`src/rtl/ahb_multiplexor_n_if.sv`:
```
// ahb_multiplexor_n_if: bus signals between decoder, slaves, master and the response multiplexor
interface ahb_multiplexor_n_if #(
    parameter int AHB_DATA_WIDTH = 32,
    parameter int SLAVE_DEVICES  = 4
);
    localparam int SEL_WIDTH = $clog2(SLAVE_DEVICES + 2);
    logic [1:0]                              ahb_trans_in;
    logic [SEL_WIDTH-1:0]                    decoder_sel_in;
    logic [SLAVE_DEVICES*AHB_DATA_WIDTH-1:0] slave_rdata_in;
    logic [SLAVE_DEVICES-1:0]                slave_readyout_in;
    logic [SLAVE_DEVICES-1:0]                slave_resp_in;
    logic [AHB_DATA_WIDTH-1:0]               ahb_rdata_out;
    logic                                    ahb_ready_out;
    logic                                    ahb_resp_out;
    modport slave (
        input  ahb_trans_in, decoder_sel_in, slave_rdata_in, slave_readyout_in, slave_resp_in,
        output ahb_rdata_out, ahb_ready_out, ahb_resp_out
    );
    modport master (
        output ahb_trans_in, decoder_sel_in, slave_rdata_in, slave_readyout_in, slave_resp_in,
        input  ahb_rdata_out, ahb_ready_out, ahb_resp_out
    );
endinterface

```
`src/rtl/ahb_multiplexor_n.sv`:
```
// ahb_multiplexor_n: AHB slave-to-master response mux with default ERROR slave; AHB_MUX_ERR_COUNT_EN adds err_count_out
module ahb_multiplexor_n #(
    parameter int AHB_DATA_WIDTH = 32,
    parameter int SLAVE_DEVICES  = 4
) (
    input  logic                 ahb_clk_in,
    input  logic                 ahb_rstn_in,
    ahb_multiplexor_n_if.slave   bus
`ifdef AHB_MUX_ERR_COUNT_EN
    ,
    output logic [15:0]          err_count_out
`endif
);
    localparam int SEL_WIDTH = $clog2(SLAVE_DEVICES + 2);
    localparam logic [SEL_WIDTH-1:0] SEL_MAX = SEL_WIDTH'(SLAVE_DEVICES + 1);
    localparam logic [SEL_WIDTH-1:0] SEL_DEF = SEL_WIDTH'(1);

    typedef enum logic [1:0] {DS_IDLE, DS_ERR1, DS_ERR2} ds_state_t;

    ds_state_t                 ds_state_q;
    logic                      ds_ready_q;
    logic                      ds_resp_q;
    logic [SEL_WIDTH-1:0]      dsel_q;
    logic [SEL_WIDTH-1:0]      dsel_d;
    logic [SEL_WIDTH-1:0]      sel_map;
    logic                      active;
    logic [AHB_DATA_WIDTH-1:0] rdata;
    logic                      ready;
    logic                      resp;

    assign sel_map = (bus.decoder_sel_in > SEL_MAX) ? SEL_DEF : bus.decoder_sel_in;
    assign active  = bus.ahb_trans_in[1];
    assign dsel_d  = ready ? sel_map : dsel_q;

    // Data-phase select only advances when the current data phase completes
    always_ff @(posedge ahb_clk_in or negedge ahb_rstn_in) begin
        if (!ahb_rstn_in) dsel_q <= '0;
        else dsel_q <= dsel_d;
    end

    // Default slave: OKAY for idle accesses, two-cycle ERROR for active unmapped ones
    always_ff @(posedge ahb_clk_in or negedge ahb_rstn_in) begin
        if (!ahb_rstn_in) begin
            ds_state_q <= DS_IDLE;
            ds_ready_q <= 1'b1;
            ds_resp_q  <= 1'b0;
        end else if (ds_state_q == DS_ERR1) begin
            ds_state_q <= DS_ERR2;
            ds_ready_q <= 1'b1;
            ds_resp_q  <= 1'b1;
        end else if (ready) begin
            ds_state_q <= (sel_map == SEL_DEF && active) ? DS_ERR1 : DS_IDLE;
            ds_ready_q <= !(sel_map == SEL_DEF && active);
            ds_resp_q  <= sel_map == SEL_DEF && active;
        end
    end

    // Route the data-phase owner's response to the master; unselected slaves never leak through
    always_comb begin
        rdata = '0;
        ready = 1'b1;
        resp  = 1'b0;
        if (dsel_q == SEL_DEF) begin
            ready = ds_ready_q;
            resp  = ds_resp_q;
        end
        for (int k = 0; k < SLAVE_DEVICES; k++) begin
            if (dsel_q == SEL_WIDTH'(k + 2)) begin
                rdata = bus.slave_rdata_in[k*AHB_DATA_WIDTH +: AHB_DATA_WIDTH];
                ready = bus.slave_readyout_in[k];
                resp  = bus.slave_resp_in[k];
            end
        end
    end

    assign bus.ahb_rdata_out = rdata;
    assign bus.ahb_ready_out = ready;
    assign bus.ahb_resp_out  = resp;

`ifdef AHB_MUX_ERR_COUNT_EN
    logic [15:0] err_q;

    // One count per completed ERROR response, saturating
    always_ff @(posedge ahb_clk_in or negedge ahb_rstn_in) begin
        if (!ahb_rstn_in) err_q <= '0;
        else if (ready && resp && err_q != 16'hFFFF) err_q <= err_q + 16'd1;
    end

    assign err_count_out = err_q;
`endif
endmodule
```
`src/flat_wrapper.sv`:
```
// flat-port wrapper written by rule: the top's interface ports become plain ports
module ahb_multiplexor_n_flat 
#(
    parameter int AHB_DATA_WIDTH = 32,
    parameter int SLAVE_DEVICES  = 4
)
  (ahb_clk_in, ahb_rstn_in, bus_ahb_trans_in, bus_decoder_sel_in, bus_slave_rdata_in, bus_slave_readyout_in, bus_slave_resp_in, bus_ahb_rdata_out, bus_ahb_ready_out, bus_ahb_resp_out);
  ahb_multiplexor_n_if #(.AHB_DATA_WIDTH(AHB_DATA_WIDTH), .SLAVE_DEVICES(SLAVE_DEVICES)) bus_i ();
  input  logic ahb_clk_in;
  input  logic ahb_rstn_in;
  input wire logic [$bits(bus_i.ahb_trans_in)-1:0] bus_ahb_trans_in;
  input wire logic [$bits(bus_i.decoder_sel_in)-1:0] bus_decoder_sel_in;
  input wire logic [$bits(bus_i.slave_rdata_in)-1:0] bus_slave_rdata_in;
  input wire logic [$bits(bus_i.slave_readyout_in)-1:0] bus_slave_readyout_in;
  input wire logic [$bits(bus_i.slave_resp_in)-1:0] bus_slave_resp_in;
  output wire logic [$bits(bus_i.ahb_rdata_out)-1:0] bus_ahb_rdata_out;
  output wire logic [$bits(bus_i.ahb_ready_out)-1:0] bus_ahb_ready_out;
  output wire logic [$bits(bus_i.ahb_resp_out)-1:0] bus_ahb_resp_out;
  assign bus_i.ahb_trans_in = bus_ahb_trans_in;
  assign bus_i.decoder_sel_in = bus_decoder_sel_in;
  assign bus_i.slave_rdata_in = bus_slave_rdata_in;
  assign bus_i.slave_readyout_in = bus_slave_readyout_in;
  assign bus_i.slave_resp_in = bus_slave_resp_in;
  assign bus_ahb_rdata_out = bus_i.ahb_rdata_out;
  assign bus_ahb_ready_out = bus_i.ahb_ready_out;
  assign bus_ahb_resp_out = bus_i.ahb_resp_out;
  ahb_multiplexor_n #(.AHB_DATA_WIDTH(AHB_DATA_WIDTH), .SLAVE_DEVICES(SLAVE_DEVICES)) u_core (.ahb_clk_in(ahb_clk_in), .ahb_rstn_in(ahb_rstn_in), .bus(bus_i));
endmodule
```
`config.mk`:
```
export PLATFORM = ihp-sg13g2
export DESIGN_NAME = ahb_multiplexor_n_flat
export DESIGN_NICKNAME = d
export VERILOG_FILES = /design/src/rtl/ahb_multiplexor_n_if.sv /design/src/rtl/ahb_multiplexor_n.sv /design/src/flat_wrapper.sv
export SDC_FILE = /design/constraint.sdc
export NUM_CORES = 1
export LEC_CHECK = 0
export ABC_AREA = 1
export ABC_CLOCK_PERIOD_IN_PS = 2400
export BUFFER_PORTS_ARGS = -buffer_cell sg13g2_buf_2
export CAP_MARGIN = 40
export CORE_MARGIN = 18
export CORE_UTILIZATION = 34
export DETAILED_ROUTE_END_ITERATION = 10
export GPL_TIMING_DRIVEN = 0
export PLACE_DENSITY_LB_ADDON = 0.1
export SLEW_MARGIN = 10
export SYNTH_ARGS = -nofsm -noshare
export SYNTH_HDL_FRONTEND = slang
export SYNTH_SLANG_ARGS = --single-unit
```
`constraint.sdc`:
```
create_clock -name ahb_clk_in -period 2.4 [get_ports ahb_clk_in]
set_input_delay 0.72 -clock ahb_clk_in [delete_from_list [all_inputs] [get_ports ahb_clk_in]]
set_output_delay 0.72 -clock ahb_clk_in [all_outputs]
set_load 0.005 [all_outputs]
```
==> results.cfg, run 1 <==
[status]
status = finished clean

[logic_synthesis]
synth_nets = 310
yosys_area_mm2 = 0.001785
yosys-top-cells-count = a22oi_1 (65), nand2_1 (49), buf_1 (9)
synth_top_area_cell = a22oi_1
syn_area_per_cell_um2 = 10.70
ys_seq_area_share_pct = 19.21
netlist_area_mm2 = 0.001787
ys_ff_latch = 7
synthCells = 167
yosysMostFrequentCell = a22oi_1
ys.flop_type = dfrbpq_1
ys_types = 17
synth.area.top_cells = a22oi_1 (40%), nand2_1 (20%), dfrbpq_1 (19%)
yosys_warnings = 1
synth_top_cell_area_share_pct = 39.51

[setup_path]
arrival_ns = 1.34
max_stage_delay_ns = 0.23
cp_cell_sequence = nand2b_1 -> nor2_1 -> buf_2 -> buf_1 -> a22oi_1 -> nand2_1 -> buf_2
critPathSlowestCell = nor2_1
crit_buf_inv = 3
cp-end-kind = output port
path_max_fanout = 8
crit_required_ns = 1.68
worstSetupStartpointType = flip-flop
criticalPathCategory = reg2out
path_delay_family = buffers and inverters
crit_path_frequent_cell = buf_2

[global_routing]
antenna_found_initial = 0
grt_usage_pct = 10.80
grt_pass1_vias = 1929
grt_first_pass_wirelength_mm = 14.24
grt_max_degree = 9
grt_remaining_overflow = 0

[power]
p_comb_share_pct = 73.2
p_int_w = 0.0006896
power_frac_seq_pct = 20.8
pwr-share-clk_pct = 6.0
total_leakage_power_nw = 111.3
ir_worst_vdd_mv = 4.886
netSwitchingFraction_pct = 42.96
p_per_area_mw_per_mm2 = 343.7
power.switching_w = 0.0005195

[placement]
portBuffers = 175
placed_cell_area_mm2 = 0.003469
dpl.hpwl_mm = 9.054
globalplace.congestion = 0.6219

[finish]
drive_gt1_share_pct = 50.97
stdcell_area_mm2 = 0.003518
syn_to_final_growth_pct = 96.85
postLayoutCoreUtil_pct = 71.81
n_antenna_cell = 0
fin_nets = 503

[cts]
clk_pin_slew_ns = 0.03
clk_latency_ns = 0.16
cts_buffers = 3
cts_max_path_buffers = 2
cts_setup_buffers = 0
clock-sinks = 7
cts_tree = done
hold_buffers = 0
cts_resized = 0
htreeDepth = 1
cts-root-buf = buf_4

[route]
dr.pass1.iters = 4
drc = 0
antenna_left = 0
drt_iter0_drc = 108
wl_mm = 9.873
avgViaCountPerCell = 5.499
wl_per_cell_um = 27.50
dr_total_vias = 1974

[floorplanning]
row_count = 18
coreArea_mm2 = 0.004899
die_width_um = 108.5
die_h_um = 108.5
die_area_mm2 = 0.01177
start_util_pct = 36.48
ioPinCount = 177
taps = 0

[timing]
period_share_pct = 85.66
fin_skew_ns = 0.001027
fin_setup_tns_ns = 0
tightest_slew_ns = 0.2604
grt_setup_unrepaired = no
drv_fanout = 0
slew_headroom_pct = 89.61
fin_hold_ws_ns = 0.2918
min_period_ns = 2.056
clock.fmax_mhz = 486.4
final-setup-viol-count = 0
finalHoldViolations = 0
slew_viol_final = 0

[flow_run]
maxCapViolations = 0

[min_path]
hold_class = reg2reg
==> registers in the layout, indices dropped and copies added (netlist names) <==
register	count
u_core.ds_state_q	2
u_core.ds_resp_q	1
u_core.ds_ready_q	1
u_core.dsel_q	3
==> metal layers <==
metal	global-route usage (%)	wire [um]	vias up
Metal5	0	0	-
Metal3	17.83	4554	58
Metal2	26.37	5015	891
Metal1	-	-	1025
Metal4	0.08052	302	0
==> metrics by stage <==
step / std cells / total power, W / setup WS [ns]
floorplan: 167 / 0.0006601 / 0.6959
global placement: 342 / 0.001083 / 0.5219
detailed placement: 355 / 0.001138 / 0.4948
CTS: 359 / 0.001213 / 0.3377
global route: 359 / 0.001313 / 0.2150
finish: 359 / 0.001209 / 0.3442
==> logic make-up after synthesis <==
family	count (synthesis)	synth area share, %
compound gates	71	42.76
simple gates	70	30.19
buf+inv	19	7.828
flops	7	19.21
==> worst min-delay path, delay by kind of cell (launching register included) <==
family / cells / cell delay [ns]
flip-flops: 1 / 0.17
AND/OR/NAND/NOR: 2 / 0.08
==> cell usage in the layout, fill, tap and decap left out, types with 4 or more instances in the layout <==
master	count
buf_1	22
inv_1	7
nor2_1	6
buf_4	4
buf_2	178
nand2_1	49
dfrbpq_1	7
nand3_1	7
a22oi_1	65
o21ai_1	4
==> power groups by stage <==
stage	sequential (W)	clock, W	combinational, W
3_3_place_gp	0.000252	0	0.000832
5_1_grt	0.000258	0.0000788	0.000977
4_1_cts	0.000251	0.0000750	0.000887
3_5_place_dp	0.000253	0	0.000885
6_report	0.000251	0.0000731	0.000885
2_1_floorplan	0.000245	0	0.000415
==> worst paths after layout <==
| path | from | end | slack [ns] | cells past startpoint |
|---|---|---|---|---|
| worst min-delay path | u_core.ds_state_q[0]$_DFFE_PN0P_ | u_core.ds_state_q[0]$_DFFE_PN0P_ | 0.29 | 2 |
| max in group asynchronous | ahb_rstn_in | u_core.ds_resp_q$_DFFE_PN0P_ | 1.58 | 1 |
| worst max-delay path | u_core.dsel_q[2]$_DFFE_PN0P_ | bus_ahb_rdata_out[3] | 0.34 | 7 |
| min in group asynchronous | ahb_rstn_in | u_core.ds_ready_q$_DFFE_PN1P_ | 0.80 | 1 |
| worst max register to register | u_core.dsel_q[2]$_DFFE_PN0P_ | u_core.ds_resp_q$_DFFE_PN0P_ | 1.24 | 10 |
| worst min register to register | u_core.ds_state_q[0]$_DFFE_PN0P_ | u_core.ds_state_q[0]$_DFFE_PN0P_ | 0.29 | 2 |
==> cell type report <==
| class | count | area (um2) |
|---|---|---|
| fillers | 275 | 1381 |
| repair buffers | 188 | 1682 |
| clock inverters | 1 | 5.443 |
| flip-flops and latches | 7 | 342.9 |
| clock buffers | 3 | 43.55 |
| inverters | 6 | 32.66 |
| multi-input cells | 141 | 1305 |
| plain buffers | 13 | 107.1 |
Power figures use the tool's default switching activity.
==> run 2, diff against run 1 <==
--- a/config.mk
+++ b/config.mk
@@ -12,8 +12,8 @@
 export CORE_MARGIN = 18
 export CORE_UTILIZATION = 34
 export DETAILED_ROUTE_END_ITERATION = 10
-export GPL_TIMING_DRIVEN = 0
-export PLACE_DENSITY_LB_ADDON = 0.1
+export GPL_TIMING_DRIVEN = 1
+export PLACE_DENSITY = 0.85
 export SLEW_MARGIN = 10
 export SYNTH_ARGS = -nofsm -noshare
 export SYNTH_HDL_FRONTEND = slang
==> run 2 against run 1 <==
Net effect: clock power is essentially flat; via count shrank 0.56%; count of clock-buffer cells in the layout is the same; register-to-register slack is essentially flat; design area shrank 1.5%; global-route usage grew 0.35 points; die area is the same; combinational power shrank 2.8%; clock skew is essentially flat; first-iteration DRC count shrank 13%; worst setup slack gained 0.024 ns; sequential power is essentially flat.
==> results.cfg, run 2 (synthesis gave the netlist of run 1 again) <==
[status]
status = finished clean

[finish]
largest_register = u_core.dsel_q
layout_common_cells = buf_2 (180), a22oi_1 (65), nand2_1 (49), buf_1 (14)
drive_gt1_share_pct = 52.27
syn_to_final_growth_pct = 93.81
largest_reg_flops = 3
n_antenna_cell = 0
final_common_cell = buf_2
fin_nets = 496
top_regs = u_core.dsel_q (3), u_core.ds_state_q (2)
final_cells = 352

[route]
wl_per_cell_um = 28.75
wl_metal3_mm = 5.374
drc = 0
drt_iter0_drc = 94
wl_mm = 10.12
avgViaCountPerCell = 5.577
drt-metal2-wl_mm = 4.524
antenna_left = 0
dr.pass1.iters = 4
dr_total_vias = 1963
wl_metal4_um = 222

[power]
power.switching_w = 0.0005135
total_leakage_power_nw = 116.4
p_per_area_mw_per_mm2 = 342.1
p_comb_share_pct = 72.6
pwr-share-clk_pct = 6.2
p_int_w = 0.0006714
netSwitchingFraction_pct = 43.33
ir_worst_vdd_mv = 6.456
power_frac_seq_pct = 21.3

[cts]
cts-root-buf = buf_4
cts_max_path_buffers = 2
hold_buffers = 0
htreeDepth = 1
clk_latency_ns = 0.16
clock-sinks = 7
cts_resized = 0
cts_tree = done
cts_setup_buffers = 0
cts_buffers = 3
clk_pin_slew_ns = 0.03

[placement]
dpl.cell_count = 348
dp_slack_ns = 0.4009
portBuffers = 175
dpl.hpwl_mm = 9.276
globalplace.congestion = 0.6703

[global_routing]
grt_first_pass_wirelength_mm = 14.57
antenna_found_initial = 0
grt_pass1_vias = 1892
grt_usage_pct = 11.15
grt_max_degree = 9
grt_remaining_overflow = 0

[setup_path]
arrival_ns = 1.31
criticalPathCategory = reg2out
path_max_fanout = 8
cp_cell_sequence = inv_1 -> nand3_1 -> inv_1 -> buf_2 -> buf_1 -> a22oi_1 -> nand2_1 -> buf_2
r2r_end = u_core.ds_resp_q$_DFFE_PN0P_
worstRegToRegCells = 9
worstSetupStartpointType = flip-flop
cp-end-kind = output port
critPathSlowestCell = dfrbpq_1
max_stage_delay_ns = 0.21
r2r_start = u_core.dsel_q[2]$_DFFE_PN0P_
crit_required_ns = 1.68
rrSetupSlack_ns = 1.23
setup.worst_path.start = u_core.dsel_q[0]$_DFFE_PN0P_

[min_path]
hold_class = reg2reg
holdPathEnd = u_core.ds_ready_q$_DFFE_PN1P_
holdCritStartpoint = u_core.ds_ready_q$_DFFE_PN1P_
hold_depth = 2

[timing]
min_period_ns = 2.032
fin_setup_tns_ns = 0
slew_headroom_pct = 87.92
tightest_slew_ns = 0.3029
grt_setup_unrepaired = no
final-setup-viol-count = 0
slew_viol_final = 0
period_share_pct = 84.67
drv_fanout = 0
layout_setup_ws_ns = 0.3679
clock.fmax_mhz = 492.1
finalHoldViolations = 0
fin_skew_ns = 0.001224

[floorplanning]
coreArea_mm2 = 0.004899
ioPinCount = 177
row_count = 18
start_util_pct = 36.48
taps = 0
die_area_mm2 = 0.01177
die_h_um = 108.5
die_width_um = 108.5

[flow_run]
maxCapViolations = 0
## run 2: worst max path at each step
stage	endpoint	cells past startpoint
after floorplan	bus_ahb_ready_out	6
after global placement	bus_ahb_ready_out	8
after detailed placement	bus_ahb_ready_out	8
after CTS	bus_ahb_rdata_out[9]	8
after global routing	bus_ahb_rdata_out[9]	8
final	bus_ahb_rdata_out[8]	8
## run 2: routing by layer
metal / track usage, % / share of wire [%] / vias to the layer above
Metal2: 24.11 / 45 / 903
Metal1: - / - / 1008
Metal5: 0 / 0 / -
Metal3: 20.78 / 53 / 52
Metal4: 0 / 2.2 / 0
## run 2: critical path, delay by kind of cell, from the launching register on
family,cells,cell delay (ns)
buffers and inverters,5,0.68
DFF,1,0.21
and+or+nand+nor,2,0.17
AOI/OAI and AO/OA,1,0.10
## run 2: final cells by class
cell class | instances | area, um2
repair buffers | 194 | 1735
fillers | 262 | 1435
multi-input cells | 141 | 1305
flip-flops and latches | 7 | 342.9
clock buffers | 3 | 43.55
inverters | 6 | 32.66
clock inverters | 1 | 5.443
## run 2: power groups by stage
stage	combinational, W	sequential, W	clock (W)
2_1_floorplan	0.000415	0.000245	0
6_report	0.000860	0.000252	0.0000731
4_1_cts	0.000863	0.000252	0.0000739
5_1_grt	0.000951	0.000258	0.0000806
3_5_place_dp	0.000860	0.000253	0
3_3_place_gp	0.000842	0.000251	0
## run 2: per-stage QoR
step / hold slack (ns) / utilization [%] / area [um2] / total power, W
after detailed placement: 0.2881 / 69.70 / 3415 / 0.001113
after global routing: 0.3108 / 70.70 / 3464 / 0.001290
after floorplan: 0.2700 / - / 1787 / 0.0006601
after CTS: 0.2973 / 70.70 / 3464 / 0.001188
final: 0.2929 / 70.70 / 3464 / 0.001185
after global placement: 0.2817 / 69.70 / 3415 / 0.001093
==> run 3, diff against run 2 <==
--- a/config.mk
+++ b/config.mk
@@ -5,15 +5,15 @@
 export SDC_FILE = /design/constraint.sdc
 export NUM_CORES = 1
 export LEC_CHECK = 0
-export ABC_AREA = 1
-export ABC_CLOCK_PERIOD_IN_PS = 2400
+export ABC_AREA = 0
+export ABC_CLOCK_PERIOD_IN_PS = 2100
 export BUFFER_PORTS_ARGS = -buffer_cell sg13g2_buf_2
 export CAP_MARGIN = 40
 export CORE_MARGIN = 18
-export CORE_UTILIZATION = 34
+export CORE_UTILIZATION = 35
 export DETAILED_ROUTE_END_ITERATION = 10
 export GPL_TIMING_DRIVEN = 1
-export PLACE_DENSITY = 0.85
+export PLACE_DENSITY = 0.81
 export SLEW_MARGIN = 10
 export SYNTH_ARGS = -nofsm -noshare
 export SYNTH_HDL_FRONTEND = slang
==> constraint.sdc (replaced) <==
create_clock -name ahb_clk_in -period 2.1 [get_ports ahb_clk_in]
set_input_delay 0.63 -clock ahb_clk_in [delete_from_list [all_inputs] [get_ports ahb_clk_in]]
set_output_delay 0.63 -clock ahb_clk_in [all_outputs]
set_load 0.005 [all_outputs]
==> run 3 against run 2 <==
Net effect: count of clock-buffer cells in the layout is the same; area after synthesis grew 17%; clock skew grew 0.00061 ns; highest routed layer is now Metal5.
==> results.cfg, run 3 <==
[finish]
fin_nets = 503
multi_input_area_mm2 = 0.001519
largest_reg_flops = 3
num-fill-cells = 330
syn_to_final_growth_pct = 80.02
stdcell_area_mm2 = 0.003759
drive_gt1_share_pct = 51.25
register_area_um2 = 342.9
final_common_cell = buf_2
layout_common_cells = buf_2 (176), a22oi_1 (42), buf_1 (28), a21oi_1 (22), a221oi_1 (19)
largest_register = u_core.dsel_q
top_regs = u_core.dsel_q (3), u_core.ds_state_q (2)
n_antenna_cell = 0

[floorplanning]
row_count = 20
die_h_um = 113.2
die_area_mm2 = 0.01282
die_width_um = 113.2
ioPinCount = 177
coreArea_mm2 = 0.005806
start_util_pct = 35.97
taps = 0

[timing]
period_share_pct = 89.32
finalHoldViolations = 0
fin_skew_ns = 0.001837
slew_headroom_pct = 93.15
final-setup-viol-count = 0
min_period_ns = 1.876
grt_setup_unrepaired = no
tightest_slew_ns = 0.1717
drv_fanout = 0
fin_setup_tns_ns = 0
clock.fmax_mhz = 533.1
slew_viol_final = 0

[cts]
cts_max_path_buffers = 2
cts_resized = 0
htreeDepth = 1
clk_pin_slew_ns = 0.03
cts_setup_buffers = 0
cts_tree = done
hold_buffers = 0
cts_buffers = 3
clock-sinks = 7
cts-root-buf = buf_4
clk_latency_ns = 0.16

[route]
wl_per_cell_um = 25.85
avgViaCountPerCell = 5.440
drt_iter0_drc = 106
antenna_left = 0
drc = 0
wl_mm = 9.281
dr.pass1.iters = 6
dr_total_vias = 1953

[flow_run]
maxCapViolations = 0

[global_routing]
grt_remaining_overflow = 0
grt_max_degree = 9
grt_pass1_vias = 1973
antenna_found_initial = 0
use_metal2_pct = 24.13
grt_util_metal4_pct = 0
top_usage_layer = Metal2
grt_usage_pct = 9.371
grt_first_pass_wirelength_mm = 13.36
metal3_usage_pct = 14.53

[status]
status = finished clean

[setup_path]
worstSetupStartpointType = flip-flop
path_max_fanout = 8
cp-end-kind = output port
criticalPathCategory = reg2out
crit_required_ns = 1.47
arrival_ns = 1.25

[logic_synthesis]
netlist_area_mm2 = 0.002088
yosys-top-cells-count = a22oi_1 (42), a21oi_1 (22), a221oi_1 (19)
syn_area_per_cell_um2 = 12.28
synth_top_area_cell = a22oi_1
synthCells = 170
yosysMostFrequentCell = a22oi_1
ys_types = 24
yosys_warnings = 1
synth.area.top_cells = a22oi_1 (22%), dfrbpq_1 (16%), a221oi_1 (13%)
ys_seq_area_share_pct = 16.43
ys.flop_type = dfrbpq_1
ys_ff_latch = 7
synth_nets = 313
synth_top_cell_area_share_pct = 21.83

[power]
ir_worst_vdd_mv = 6.087
total_leakage_power_nw = 153.2
p_per_area_mw_per_mm2 = 375.0

[placement]
placed_cell_area_mm2 = 0.003707
globalplace.congestion = 0.5924
dpl.hpwl_mm = 8.352
portBuffers = 175

[min_path]
hold_class = reg2reg
-- run 3: cell count changes after synthesis, moves of 2 or more --
cell      delta
inv_1        +3
nand2b_1     -2
nand2_1     -33
a22oi_1     -23
and2_1       +3
buf_8        +2
nor2b_2      +3
a221oi_1    +19
mux2_1      +13
a21oi_1     +21
nand3_1      -5
buf_1        +5
nor2b_1      +2
nor2_1       -4
-- run 3: logic make-up after synthesis --
family / after synthesis / synth area share, %
mux: 13 / 11.30
flops: 7 / 16.43
buf+inv: 28 / 11.04
simple gates: 35 / 14.69
compound gates: 87 / 46.53
-- run 3: power by group --
group,switching [W],internal (W),total [W]
Sequential,0.0000307,0.000246,0.000276
Clock,0.0000327,0.0000536,0.0000864
Combinational,0.000511,0.000536,0.00105
Total,0.000574,0.000835,0.00141
-- run 3: worst max-delay path: stages (launching register included) --
cell	delay (ns)
dfrbpq_1	0.25
nor2b_2	0.18
buf_1	0.16
buf_1	0.18
a221oi_1	0.11
a21oi_1	0.10
buf_2	0.10
-- run 3: area by class of cell --
type,instances,share of cell area (%)
repair buffers,204,47.88
multi-input cells,135,40.40
flip-flops and latches,7,9.122
inverters,9,1.303
clock buffers,3,1.158
clock inverters,1,0.1448
-- run 3: layer usage --
metal / routed length [um] / part of all wire [%]
Metal5: 3 / 0.032
Metal4: 142 / 1.5
Metal3: 4119 / 44
Metal2: 5015 / 54
-- run 3: worst paths after layout --
check | startpoint | endpoint | slack [ns] | cells after the start
min | u_core.ds_state_q[0]$_DFFE_PN0P_ | u_core.ds_state_q[0]$_DFFE_PN0P_ | 0.30 | 2
max reg2reg | u_core.dsel_q[2]$_DFFE_PN0P_ | u_core.ds_state_q[0]$_DFFE_PN0P_ | 0.84 | 7
min reg2reg | u_core.ds_state_q[0]$_DFFE_PN0P_ | u_core.ds_state_q[0]$_DFFE_PN0P_ | 0.30 | 2
max | u_core.dsel_q[1]$_DFFE_PN0P_ | bus_ahb_rdata_out[1] | 0.22 | 6
max in group asynchronous | ahb_rstn_in | u_core.ds_ready_q$_DFFE_PN1P_ | 1.38 | 1
min in group asynchronous | ahb_rstn_in | u_core.ds_resp_q$_DFFE_PN0P_ | 0.70 | 1
-- run 3: metrics by stage --
stage | hold WS (ns) | std cells | worst slack (ns) | utilization (%) | total power (W)
after floorplan | 0.2757 | 170 | 0.4185 | - | 0.0008698
after global placement | 0.2876 | 355 | 0.3312 | 63.84 | 0.001313
after detailed placement | 0.2915 | 355 | 0.3172 | 63.84 | 0.001328
after CTS | 0.3007 | 359 | 0.1438 | 64.69 | 0.001419
after global routing | 0.3201 | 359 | 0.05385 | 64.75 | 0.001539
final | 0.2960 | 359 | 0.2243 | 64.75 | 0.001410
